## src/rtl/ff6_wb_pkg.sv

```systemverilog
// Shared widths, defaults and the store-queue entry type for the FF6 write-back stage.
package ff6_wb_pkg;

  localparam int          REG_ADDR_BUS7     = 7;
  localparam int          REG_BUS128        = 128;
  localparam logic        RST_ENABLE        = 1'b1;
  localparam logic [31:0] LSLR_DEFAULT      = 32'h0003_FFF0;
  localparam int          STQ_DEPTH_DEFAULT = 4;

  // One queued quadword store: effective address plus the odd-pipe result.
  typedef struct packed {
    logic [31:0]             addr;
    logic [REG_BUS128-1:0]   data;
  } stq_entry_t;

endpackage

```

## src/rtl/ff6_stq.sv

```systemverilog
// Store queue for FF6: a small registered FIFO of quadword stores.
// A push while full is only accepted when a pop happens in the same cycle.
module ff6_stq
  import ff6_wb_pkg::*;
#(
  parameter int DEPTH = STQ_DEPTH_DEFAULT,
  localparam int PW = $clog2(DEPTH),
  localparam int CW = $clog2(DEPTH + 1)
) (
  input  logic          clk,
  input  logic          rst,
  input  logic          push,
  input  logic          pop,
  input  stq_entry_t    push_data,
  output stq_entry_t    head,
  output logic [CW-1:0] count,
  output logic          full,
  output logic          almost_full
);

  stq_entry_t    mem [DEPTH];
  logic [PW-1:0] wr_ptr;
  logic [PW-1:0] rd_ptr;
  logic          empty;
  logic          pop_ok;
  logic          push_ok;

  assign empty       = (count == '0);
  assign full        = (count == CW'(DEPTH));
  assign almost_full = (count >= CW'(DEPTH - 1));
  assign pop_ok      = pop & ~empty;
  assign push_ok     = push & (~full | pop_ok);
  assign head        = mem[rd_ptr];

  // Storage array; contents are don't-care until written, so it carries no reset.
  always_ff @(posedge clk) begin
    if (push_ok) begin
      mem[wr_ptr] <= push_data;
    end
  end

  // Pointer and occupancy bookkeeping; pointers wrap naturally at the power-of-2 depth.
  always_ff @(posedge clk) begin
    if (rst == RST_ENABLE) begin
      wr_ptr <= '0;
      rd_ptr <= '0;
      count  <= '0;
    end else begin
      if (push_ok) begin
        wr_ptr <= wr_ptr + PW'(1);
      end
      if (pop_ok) begin
        rd_ptr <= rd_ptr + PW'(1);
      end
      if (push_ok && !pop_ok) begin
        count <= count + CW'(1);
      end else if (pop_ok && !push_ok) begin
        count <= count - CW'(1);
      end
    end
  end

endmodule

```

## src/rtl/ff6_wb.sv

```systemverilog
// FF6 write-back stage: registers both pipe results onto the register-file write
// ports, suppresses the even write on a same-register collision (odd is younger),
// queues odd-pipe stores toward local store and counts retired writes.
module ff6_wb
  import ff6_wb_pkg::*;
#(
  parameter int          STQ_DEPTH = STQ_DEPTH_DEFAULT,
  parameter logic [31:0] LSLR      = LSLR_DEFAULT
) (
  input  logic                     clk,
  input  logic                     rst,
  input  logic [REG_ADDR_BUS7-1:0] iff6_rtaddr_e,
  input  logic                     iff6_wreg_e,
  input  logic [REG_BUS128-1:0]    iff6_rt_e,
  input  logic [2:0]               iff6_uid_e,
  input  logic [REG_ADDR_BUS7-1:0] iff6_rtaddr_o,
  input  logic                     iff6_wreg_o,
  input  logic [REG_BUS128-1:0]    iff6_rt_o,
  input  logic [2:0]               iff6_uid_o,
  input  logic [31:0]              iff6_memory_addr_o,
  input  logic                     iff6_st_valid_o,
  output logic                     wb_we_e,
  output logic [REG_ADDR_BUS7-1:0] wb_addr_e,
  output logic [REG_BUS128-1:0]    wb_data_e,
  output logic [2:0]               wb_uid_e,
  output logic                     wb_we_o,
  output logic [REG_ADDR_BUS7-1:0] wb_addr_o,
  output logic [REG_BUS128-1:0]    wb_data_o,
  output logic [2:0]               wb_uid_o,
  output logic                     wb_collide,
  output logic                     ls_req,
  output logic [31:0]              ls_addr,
  output logic [REG_BUS128-1:0]    ls_wdata,
  input  logic                     ls_ack,
  output logic                     stq_almost_full,
  output logic                     stq_overflow,
  output logic [31:0]              retire_cnt_e,
  output logic [31:0]              retire_cnt_o
);

  localparam int CW = $clog2(STQ_DEPTH + 1);

  logic          collide_next;
  logic          we_e_next;
  logic          st_pop;
  logic          st_drop;
  stq_entry_t    push_entry;
  stq_entry_t    head;
  logic [CW-1:0] count;
  logic          full;

  assign collide_next = iff6_wreg_e & iff6_wreg_o & (iff6_rtaddr_e == iff6_rtaddr_o);
  assign we_e_next    = iff6_wreg_e & ~collide_next;

  assign push_entry.addr = iff6_memory_addr_o;
  assign push_entry.data = iff6_rt_o;

  assign ls_req   = (count != '0);
  assign ls_addr  = ls_req ? (head.addr & LSLR) : '0;
  assign ls_wdata = ls_req ? head.data : '0;
  assign st_pop   = ls_req & ls_ack;
  assign st_drop  = iff6_st_valid_o & full & ~st_pop;

  ff6_stq #(
    .DEPTH(STQ_DEPTH)
  ) u_stq (
    .clk        (clk),
    .rst        (rst),
    .push       (iff6_st_valid_o),
    .pop        (st_pop),
    .push_data  (push_entry),
    .head       (head),
    .count      (count),
    .full       (full),
    .almost_full(stq_almost_full)
  );

  // Register both write ports for one cycle, applying collision suppression to the even pipe.
  always_ff @(posedge clk) begin
    if (rst == RST_ENABLE) begin
      wb_we_e    <= 1'b0;
      wb_addr_e  <= '0;
      wb_data_e  <= '0;
      wb_uid_e   <= '0;
      wb_we_o    <= 1'b0;
      wb_addr_o  <= '0;
      wb_data_o  <= '0;
      wb_uid_o   <= '0;
      wb_collide <= 1'b0;
    end else begin
      wb_we_e    <= we_e_next;
      wb_addr_e  <= iff6_rtaddr_e;
      wb_data_e  <= iff6_rt_e;
      wb_uid_e   <= iff6_uid_e;
      wb_we_o    <= iff6_wreg_o;
      wb_addr_o  <= iff6_rtaddr_o;
      wb_data_o  <= iff6_rt_o;
      wb_uid_o   <= iff6_uid_o;
      wb_collide <= collide_next;
    end
  end

  // Retire counters advance together with the write they count, so they match wb_we_* as shown.
  always_ff @(posedge clk) begin
    if (rst == RST_ENABLE) begin
      retire_cnt_e <= '0;
      retire_cnt_o <= '0;
    end else begin
      if (we_e_next) begin
        retire_cnt_e <= retire_cnt_e + 32'd1;
      end
      if (iff6_wreg_o) begin
        retire_cnt_o <= retire_cnt_o + 32'd1;
      end
    end
  end

  // Sticky flag for a store lost because the queue was full and nothing drained.
  always_ff @(posedge clk) begin
    if (rst == RST_ENABLE) begin
      stq_overflow <= 1'b0;
    end else if (st_drop) begin
      stq_overflow <= 1'b1;
    end
  end

endmodule

```

## config.mk

```make
export PLATFORM = ihp-sg13g2
export DESIGN_NAME = ff6_wb
export DESIGN_NICKNAME = d
export VERILOG_FILES = /design/src/rtl/ff6_wb_pkg.sv /design/src/rtl/ff6_stq.sv /design/src/rtl/ff6_wb.sv
export SDC_FILE = /design/constraint.sdc
export NUM_CORES = 1
export LEC_CHECK = 0
export ABC_AREA = 1
export BUFFER_PORTS_ARGS = -buffer_cell sg13g2_buf_2
export CAP_MARGIN = 20
export CELL_PAD_IN_SITES_DETAIL_PLACEMENT = 1
export CELL_PAD_IN_SITES_GLOBAL_PLACEMENT = 1
export CORE_MARGIN = 20
export CORE_UTILIZATION = 47
export CTS_CLUSTER_SIZE = 8
export DETAILED_ROUTE_END_ITERATION = 10
export PLACE_DENSITY = 0.93
export SYNTH_ARGS = -nofsm -noshare
export SYNTH_HDL_FRONTEND = slang
export SYNTH_SLANG_ARGS = --single-unit
```

## constraint.sdc

```tcl
create_clock -name clk -period 6.1 [get_ports clk]
set_input_delay 1.22 -clock clk [delete_from_list [all_inputs] [get_ports clk]]
set_output_delay 1.22 -clock clk [all_outputs]
set_load 0.01 [all_outputs]
```

==> summary.md, run 1 <==
| Metric | Value |
|---|---|
| Most frequent CP cell | buf_1 |
| Simple-gate share of the synthesized area | between 10% and 20% |
| Synth Warn # | 1 |
| Setup Viol. Count Final | 0 |
| CP Depth | 12 |
| Via count | between 30000 and 40000 |
| Gpl congestion | just under 0.6 |
| Clk sinks | around 920 |
| Setup_tns | 0 ps |
| Gr ovfl total | 0 |
| Worst Hold Depth | 2 |
| Most frequent cells in the layout | 921 x dfrbpq_1, 921 x tiehi, 785 x buf_2 |
| Max-fanout violation count | 1 |
| Post-CTS sizing | 0 |
| Largest net degree at the start of global routing | 17 |
| Detailed-route DRC error count | 0 |
| H-tree depth | 5 |
| Delay-heaviest family, CP | buffers and inverters |
| Number of buffers added on ports | between 700 and 800 |
| Hold endpoint | u_stq.mem[1][142]$_DFFE_PP_ |
| Post-route ant nets | 0 |
| Mapped cell area | 71300 um2 |
| Routed wl Metal4 | around 15 mm |
| Die height | 429 um |
| Final Skew | about 22 ps |
| Nature of the critical path endpoint | output pin |
| Hold_sp | u_stq.mem[1][142]$_DFFE_PP_ |
| Post-synthesis xor/xnor area fraction | 0.0407% |
| Startpoint types | flop |
| # diodes | 0 |
| DRT iter0 DRCs | between 2000 and 3000 |
| CP Cell Sequence | inv_1 > buf_1 > buf_1 > buf_1 > buf_1 > buf_1 > buf_1 > buf_1 > a21oi_1 > o21ai_1 > a21oi_1 > buf_2 |
| Total global-route track usage | 15.3% |
| Reg-to-reg startpoint | u_stq.count[0]$_SDFFE_PP0P_ |
| First-pass GRT wire length | between 300 and 400 mm |
| Wire length on Metal2 | roughly 130 mm |
| CP Data Arrival Time | 2560 ps |
| Data required, critical path | ~4900 ps |
| Row cnt | slightly above 100 |
| I/O pin total | 820 |
| Vias in the first global route | 37700 |
| Routed WL per cell | ~37 um |
| Maximum VDD drop | approximately 3800 uV |
| Die W | approximately 430 um |
| Hold-fix buffers, CTS | 0 |
| Via density | 6.17 |
| Cell taking the most area after synthesis | dfrbpq_1 |
| CTS tree | done |
| Num CTS Buffers | 165 |
| Wire length on Metal3 | slightly above 80 mm |
| WP buf/inv | 9 |
| Core Area | approximately 150000 um2 |
| PnR Total Power | approximately 19 mW |
| Critical path class | reg2out |
| Final hold violation count | 0 |
| Initial Util | 47.5% |
| TritonRoute pass-1 iters | 5 |
| Antenna violations before repair | 0 |
| Mux cell area share after synthesis | 0% |
| Synth cell types | 25 |
| Failing checks | fanout limit |
| Area Growth Syn to Fin | 32.0% |
| Area contributors post-synth | dfrbpq_1 63%, o21ai_1 9.1%, nand2_1 6.3% |
| Register area share after synthesis | a little over three fifths |
| CTS Buffer Depth | 4 |
| HP Class | reg2reg |
| CP max FO | 7 |
| Standby leakage power | ~3400 nW |
| RSZ-0062 raised after global routing | false |
| Crit-path max cell delay | about 230 ps |
| Status | finished, violations left |
| Detailed Route WL | 226 mm |
| Maximum clock frequency | between 0.2 and 0.3 GHz |
| CTS clk-pin slew, worst paths | approximately 30 ps |
| Crit share post-route | 62.0% |
| R2R Setup Slk | approximately 3500 ps |
| Fin. max-slew vios | 0 |
| Tap Count | 0 |
| Slew HR | approximately 77% |
| Pwr per Cell Area | 198 nW/um2 |
| Post-synthesis instance total | approximately 4200 |
| Largest family of logic cells by synthesized area | simple AND/OR/NAND/NOR gates |
| Share of the synthesized area in the top cell type | about 63% |
| Max-cap violations | 0 |
| Cell count of the worst reg-to-reg path | 13 |
| Min Tclk post-route | between 3000 and 4000 ps |
| Avg Synthesized Cell Area | 17.1 um2 |
| Final net count | 6478 |
| Root Buffer | buf_16 |
| Slew @ Worst Pin | 586 ps |
| Setup Buffers After CTS | 0 |
| Die ar. | 184000 um2 |
| Slowest-stage cell, CP | buf_1 |
| Skew-Pair Late Insertion Delay | between 400 and 500 ps |
| Hpwl dp | 147 mm |
| Share of cells above drive strength 1 | around 16% |
| Area fraction in compound gates after synthesis | around 13% |
| Yosys reg bits | roughly 920 |
| Reg-to-reg critical path endpoint | u_stq.mem[3][71]$_DFFE_PP_ |
worst max path at each step:
| stage | slack [ps] | endpoint | start |
|---|---|---|---|
| global placement | 2840 | u_stq.mem[3][71]$_DFFE_PP_ | ls_ack |
| finish | 2320 | ls_wdata[69] | flop |
| detailed placement | 2690 | u_stq.mem[3][71]$_DFFE_PP_ | ls_ack |
| CTS | 2200 | ls_wdata[67] | flop |
| global route | 2040 | ls_wdata[67] | flop |
| floorplan | 3320 | retire_cnt_o[25]$_SDFFE_PP0P_ | iff6_wreg_o |
metal layers:
layer | up-vias | share of wire (%) | track usage [%]
Metal1 | 17300 | - | -
Metal2 | 18900 | 56 | 42.6
Metal3 | 1895 | 37 | 19.9
Metal4 | 16 | 6.7 | 0.922
Metal5 | - | 0.042 | 0
cell usage after synthesis, drive strengths merged:
| master | number |
|---|---|
| dfrbpq | 921 |
| o21ai | 715 |
| nand2 | 629 |
| inv | 368 |
| buf | 300 |
| a21oi | 297 |
| nand2b | 286 |
| nor2 | 240 |
| nand3 | 158 |
| nor2b | 148 |
| nor3 | 69 |
| nand4 | 12 |
| nor4 | 11 |
| and2 | 5 |
| xnor2 | 2 |
| a221oi | 1 |
| tiehi | 1 |
| tielo | 1 |
metrics by stage:
step	util (%)	setup slack [ps]	area, um2	hold slack, ps	cells
final	62.7	2320	94100	283	6176
after global routing	62.7	2040	94100	301	6176
after CTS	62.7	2200	94100	287	6176
after detailed placement	57.3	2690	86000	279	5997
after global placement	57.3	2840	86000	275	5997
after floorplan	-	3320	78100	266	5101
flip-flops by register name (all words and copies together), names as in the netlist, named ones only:
signal,cells
u_stq.count,3
wb_data_e,128
wb_addr_e,7
wb_uid_o,3
stq_overflow,1
wb_data_o,128
wb_we_e,1
wb_collide,1
wb_uid_e,3
wb_we_o,1
u_stq.rd_ptr,2
u_stq.mem,568
u_stq.wr_ptr,2
wb_addr_o,7
retire_cnt_o,32
retire_cnt_e,32
where the power goes:
part	total (mW)	internal (mW)	switching [mW]
combinational	2.25	0.806	1.45
sequential	10.0	9.59	0.432
clock	6.38	4.25	2.13
total	18.7	14.6	4.01
final cells by class:
cell class | count | area (um2)
Sequential cell | 921 | 45100
Multi-Input combinational cell | 2573 | 22000
Tie cell | 939 | 6810
Fill cell | 9679 | 56000
Timing Repair Buffer | 1196 | 10100
Inverter | 368 | 2020
Clock inverter | 1 | 5.44
Clock buffer | 178 | 8070
cell families (layout without fill, tap and decap cells):
logic type | Yosys count | after routing
simple gates | 1558 | 1558
compound gates | 1013 | 1013
other cells | 2 | 939
buf+inv | 668 | 1743
xor+xnor | 2 | 2
flops | 921 | 921
worst min-delay path, stage by stage, from the launching register on:
cell	delay (ps)
dfrbpq_1	170
nand2_1	40
o21ai_1	40
Power figures use the tool's default switching activity.
==> run 2: changes to the inputs <==
CORE_UTILIZATION = 44   (was 47)
PLACE_DENSITY = 0.88   (was 0.93)
clock period = 3.5 ns   (was 6.1 ns; I/O delays follow)
==> summary.md, run 2 (synthesized netlist as in run 1, its figures left out) <==
| Metric | Value |
|---|---|
| Status | finished, violations left |
| Failing checks | fanout limit |
| Die ar. | between 150000 and 200000 um2 |
| Register Area | around 45000 um2 |
| Die height | around 440 um |
| Fillers | between 10000 and 15000 |
| # diodes | 0 |
| Max-cap violations | 0 |
| Post-CTS sizing | 0 |
| Biggest regs | u_stq.mem x568, wb_data_e x128, wb_data_o x128 |
| CP max FO | 8 |
| Row cnt | around 110 |
| CTS Buffer Depth | 4 |
| Total global-route track usage | around 13% |
| Num CTS Buffers | 165 |
| CP Data Arrival Time | between 2000 and 2500 ps |
| Hold-fix buffers, CTS | 0 |
| Largest register FFs | ~570 |
| Gpl congestion | between 0.5 and 0.6 |
| Crit share post-route | between 80% and 90% |
| Die W | approximately 440 um |
| Setup_tns | 0 ps |
| Gr ovfl total | 0 |
| Final net count | about 6500 |
| PnR Total Power | between 30 and 40 mW |
| Maximum clock frequency | between 0.3 and 0.4 GHz |
| Initial Util | about 45% |
| Fin. max-slew vios | 0 |
| I/O pin total | 820 |
| Clk sinks | 921 |
| Core Area | between 150000 and 200000 um2 |
| Tap Count | 0 |
| Final hold violation count | 0 |
| Antenna violations before repair | 0 |
| WHS | approximately 290 ps |
| Setup Viol. Count Final | 0 |
| Startpoint types | flop |
| H-tree depth | 5 |
| Skew-Pair Late Insertion Delay | roughly 420 ps |
| Via density | 5.63 |
| Wire length on Metal2 | 118 mm |
| Footprint of the multi-input gates | roughly 22000 um2 |
| Nature of the critical path endpoint | output pin |
| Setup Buffers After CTS | 0 |
| First-pass GRT wire length | approximately 290 mm |
| Detailed Route WL | just under 200 mm |
| Vias in the first global route | 35900 |
| Slew HR | between 60 and 70% |
| Post-layout util | 59.2% |
| Maximum VDD drop | ~6000 uV |
| RSZ-0062 raised after global routing | false |
| Post-route ant nets | 0 |
| Final Skew | 33.0 ps |
| Data required, critical path | between 2000 and 3000 ps |
| CTS tree | done |
| Critical path class | reg2out |
| Min Tclk post-route | between 2000 and 3000 ps |
| CTS clk-pin slew, worst paths | around 20 ps |
| Routed wl Metal4 | 6.42 mm |
| Wire length on Metal3 | roughly 75 mm |
| Slew @ Worst Pin | ~900 ps |
| Area Growth Syn to Fin | 32.5% |
| HP Class | reg2reg |
| Via count | 34900 |
| Largest net degree at the start of global routing | 17 |
| Max-fanout violation count | 1 |
| Pwr per Cell Area | 340 nW/um2 |
| Most frequent cells in the layout | 921 x dfrbpq_1, 921 x tiehi, 809 x buf_2 |
| Routed WL per cell | 32.0 um |
| Hpwl dp | roughly 140 mm |
| TritonRoute pass-1 iters | 5 |
| Standby leakage power | 4010 nW |
| Largest Register | u_stq.mem |
| Number of buffers added on ports | between 700 and 800 |
| DRT iter0 DRCs | ~2100 |
| Root Buffer | buf_16 |
| Detailed-route DRC error count | 0 |
| Share of cells above drive strength 1 | ~17% |
==> run 2: cell count changes in the layout (fill, tap and decap cells not counted), sizes merged <==
cell / previous run / this run
buf: 1374 / 1400
==> run 2: area by class of cell <==
| class | count | area share [%] |
|---|---|---|
| sequential | 921 | 47.8 |
| tie | 939 | 7.22 |
| multi-input combinational | 2573 | 23.3 |
| clock inverter | 1 | 0.00576 |
| timing repair buffer | 1222 | 11.1 |
| clock buffer | 178 | 8.55 |
| inverter | 368 | 2.14 |
==> run 2: path summary, 6_finish.rpt <==
kind / end / depth (start not counted) / slack [ps] / startpoint
worst max-delay path: ls_wdata[77] / 8 / 520 / u_stq.count[0]$_SDFFE_PP0P_
worst min-delay path: u_stq.mem[0][138]$_DFFE_PP_ / 2 / 290 / u_stq.mem[0][138]$_DFFE_PP_
worst max register to register: retire_cnt_o[25]$_SDFFE_PP0P_ / 17 / 1230 / retire_cnt_o[0]$_SDFFE_PP0P_
worst min register to register: u_stq.mem[0][138]$_DFFE_PP_ / 2 / 290 / u_stq.mem[0][138]$_DFFE_PP_
==> run 2: metal layers <==
layer   global-route usage (%)  up-vias  share of wire (%)
Metal4                   0.404       13                3.2
Metal1                       -    17300                  -
Metal5                       0        -              0.052
Metal2                    35.0    16800                 59
Metal3                    17.1      861                 38
==> run 2: where the power goes <==
part           internal [mW]  switching (mW)
logic                   1.44            2.32
registers               16.7           0.680
clock network           7.40            3.56
==> run 2: worst max-delay path: stages, from the launching register on <==
cell,delay (ps)
dfrbpq_1,200
nor2_1,130
inv_1,70
nor2_1,670
buf_8,250
buf_2,140
buf_1,200
a21oi_1,100
buf_2,110
==> run 2: stage by stage <==
step | std cells | setup slack, ps | cell area (um2)
floorplan | 5101 | 1240 | 78100
global route | 6202 | 142 | 94400
global placement | 6022 | 844 | 86400
CTS | 6202 | 351 | 94400
finish | 6202 | 521 | 94400
detailed placement | 6023 | 750 | 86400
==> run 3: changes to the inputs <==
CELL_PAD_IN_SITES_DETAIL_PLACEMENT = not set   (was 1)
CELL_PAD_IN_SITES_GLOBAL_PLACEMENT = not set   (was 1)
CORE_UTILIZATION = 50   (was 44)
PLACE_DENSITY = 0.81   (was 0.88)
==> summary.md, run 3 (synthesized netlist as in run 1, its figures left out) <==
| Metric | Value |
|---|---|
| RSZ-0062 raised after global routing | false |
| Largest register FFs | around 570 |
| Gr ovfl total | 0 |
| CTS tree | done |
| Largest net degree at the start of global routing | 17 |
| Post-route ant nets | 0 |
| Maximum clock frequency | 0.356 GHz |
| Core Area | 141000 um2 |
| Clk sinks | 921 |
| Hpwl dp | between 100 and 150 mm |
| Final cell count without fillers | ~6200 |
| Crit share post-route | 80.2% |
| Tap Count | 0 |
| Antenna violations before repair | 0 |
| Fin. max-slew vios | 0 |
| Fillers | approximately 6500 |
| Die height | approximately 420 um |
| Share of cells above drive strength 1 | between 10% and 20% |
| Slew @ Worst Pin | approximately 690 ps |
| WHS | 286 ps |
| Post-CTS sizing | 0 |
| Row cnt | about 100 |
| Vias in the first global route | approximately 33000 |
| Failing checks | fanout limit |
| Biggest regs | u_stq.mem x568, wb_data_e x128, wb_data_o x128 |
| HP Class | reg2reg |
| Area Growth Syn to Fin | 32.4% |
| Startpoint types | flop |
| Total global-route track usage | 11.9% |
| Slowest-stage cell, CP | buf_1 |
| Delay-heaviest family, CP | buffers and inverters |
| Setup Viol. Count Final | 0 |
| I/O pin total | 820 |
| Initial Util | 50.5% |
| First-pass GRT wire length | 247 mm |
| Standby leakage power | ~3600 nW |
| Final net count | approximately 6500 |
| Max-fanout violation count | 1 |
| Placed cell count | between 6000 and 7000 |
| Most frequent CP cell | buf_1 |
| Status | finished, violations left |
| Hold-fix buffers, CTS | 0 |
| Critical path class | reg2out |
| WP buf/inv | 6 |
| Setup Buffers After CTS | 0 |
| TritonRoute pass-1 iters | 8 |
| CP Data Arrival Time | ~2100 ps |
| Detailed Route WL | roughly 170 mm |
| Nature of the critical path endpoint | output pin |
| Number of buffers added on ports | just under 800 |
| # diodes | 0 |
| Slew HR | between 70% and 80% |
| DRT iter0 DRCs | 1956 |
| CP max FO | 8 |
| Crit-path max cell delay | around 270 ps |
| Skew-Pair Late Insertion Delay | ~410 ps |
| Setup_tns | 0 ps |
| Die W | around 420 um |
| Num CTS Buffers | around 170 |
| H-tree depth | 5 |
| R2R Setup Slk | 1330 ps |
| Largest Register | u_stq.mem |
| Pwr per Cell Area | approximately 340 nW/um2 |
| Detailed-route DRC error count | 0 |
| Min Tclk post-route | around 2800 ps |
| Routed WL per cell | around 27 um |
| Most frequent cells in the layout | 921 x dfrbpq_1, 921 x tiehi, 809 x buf_2 |
| Via count | about 33000 |
| Final hold violation count | 0 |
| Data required, critical path | 2800 ps |
| Via density | 5.37 |
| Die ar. | around 170000 um2 |
| CP Cell Sequence | buf_1 > buf_1 > buf_1 > buf_1 > buf_1 > nand2b_1 > nand3_1 > a21oi_1 > buf_2 |
| Max-cap violations | 0 |
| CTS Buffer Depth | 4 |
| CTS clk-pin slew, worst paths | 30 ps |
| Maximum VDD drop | approximately 8600 uV |
| Gpl congestion | 0.644 |
| Final Skew | roughly 26 ps |
| Root Buffer | buf_16 |
[run 3: changes by cell type in the layout (fill, tap and decap cells not counted), sizes merged]
| cell | previous run | this run |
|---|---|---|
| buf | 1400 | 1391 |
[run 3: per-layer routing]
metal / part of all wire, % / GRT usage, % / wire [um] / vias up
Metal2: 55 / 30.5 / 90700 / 15100
Metal4: 3.2 / 0.178 / 5400 / 0
Metal1: - / - / - / 17300
Metal5: 0 / 0 / 0 / -
Metal3: 42 / 18.2 / 70200 / 840
[run 3: path summary, 6_finish.rpt]
kind	to	cells past startpoint	start
max	ls_wdata[95]	9	flop
min	u_stq.mem[1][78]$_DFFE_PP_	2	u_stq.mem[1][78]$_DFFE_PP_
max reg2reg	retire_cnt_o[25]$_SDFFE_PP0P_	17	retire_cnt_o[0]$_SDFFE_PP0P_
min reg2reg	u_stq.mem[1][78]$_DFFE_PP_	2	u_stq.mem[1][78]$_DFFE_PP_
[run 3: per-stage QoR]
step	total power, mW	area [um2]	util, %	worst slack, ps
2_1_floorplan	19.4	78100	-	1240
4_1_cts	31.7	94400	66.8	611
6_report	31.7	94400	66.8	692
5_1_grt	32.7	94400	66.8	482
3_3_place_gp	20.7	86300	61.1	861
3_5_place_dp	20.9	86300	61.1	817
[run 3: worst register-to-register path, stage by stage, from the launching register on]
cell and delay, ps:
dfrbpq_1 220, nand2_2 100, nor2b_2 90, nand2_2 70, nor2_2 100, nand3_1 180
nor3_2 160, nand2_2 80, nor2_2 90, nand2_2 90, nor3_2 120, nand2_2 80
nor2b_2 90, nand2_2 80, nor3_2 200, nand3_1 150, nand2_1 60, nor2b_1 100
[run 3: area by class of cell]
type                            count  area [um2]  share of cell area, %
Clock buffer                      178        8070                   8.56
Clock inverter                      1        5.44                0.00577
Inverter                          368        2020                   2.14
Multi-Input combinational cell   2573       22000                   23.3
Sequential cell                   921       45100                   47.8
Tie cell                          939        6810                   7.22
Timing Repair Buffer             1213       10400                   11.0
[run 3: power by group]
group	switching, mW	total, mW	internal (mW)
registers	0.614	17.3	16.7
logic	2.14	3.56	1.42
clock network	3.41	10.8	7.39
total	6.16	31.7	25.5
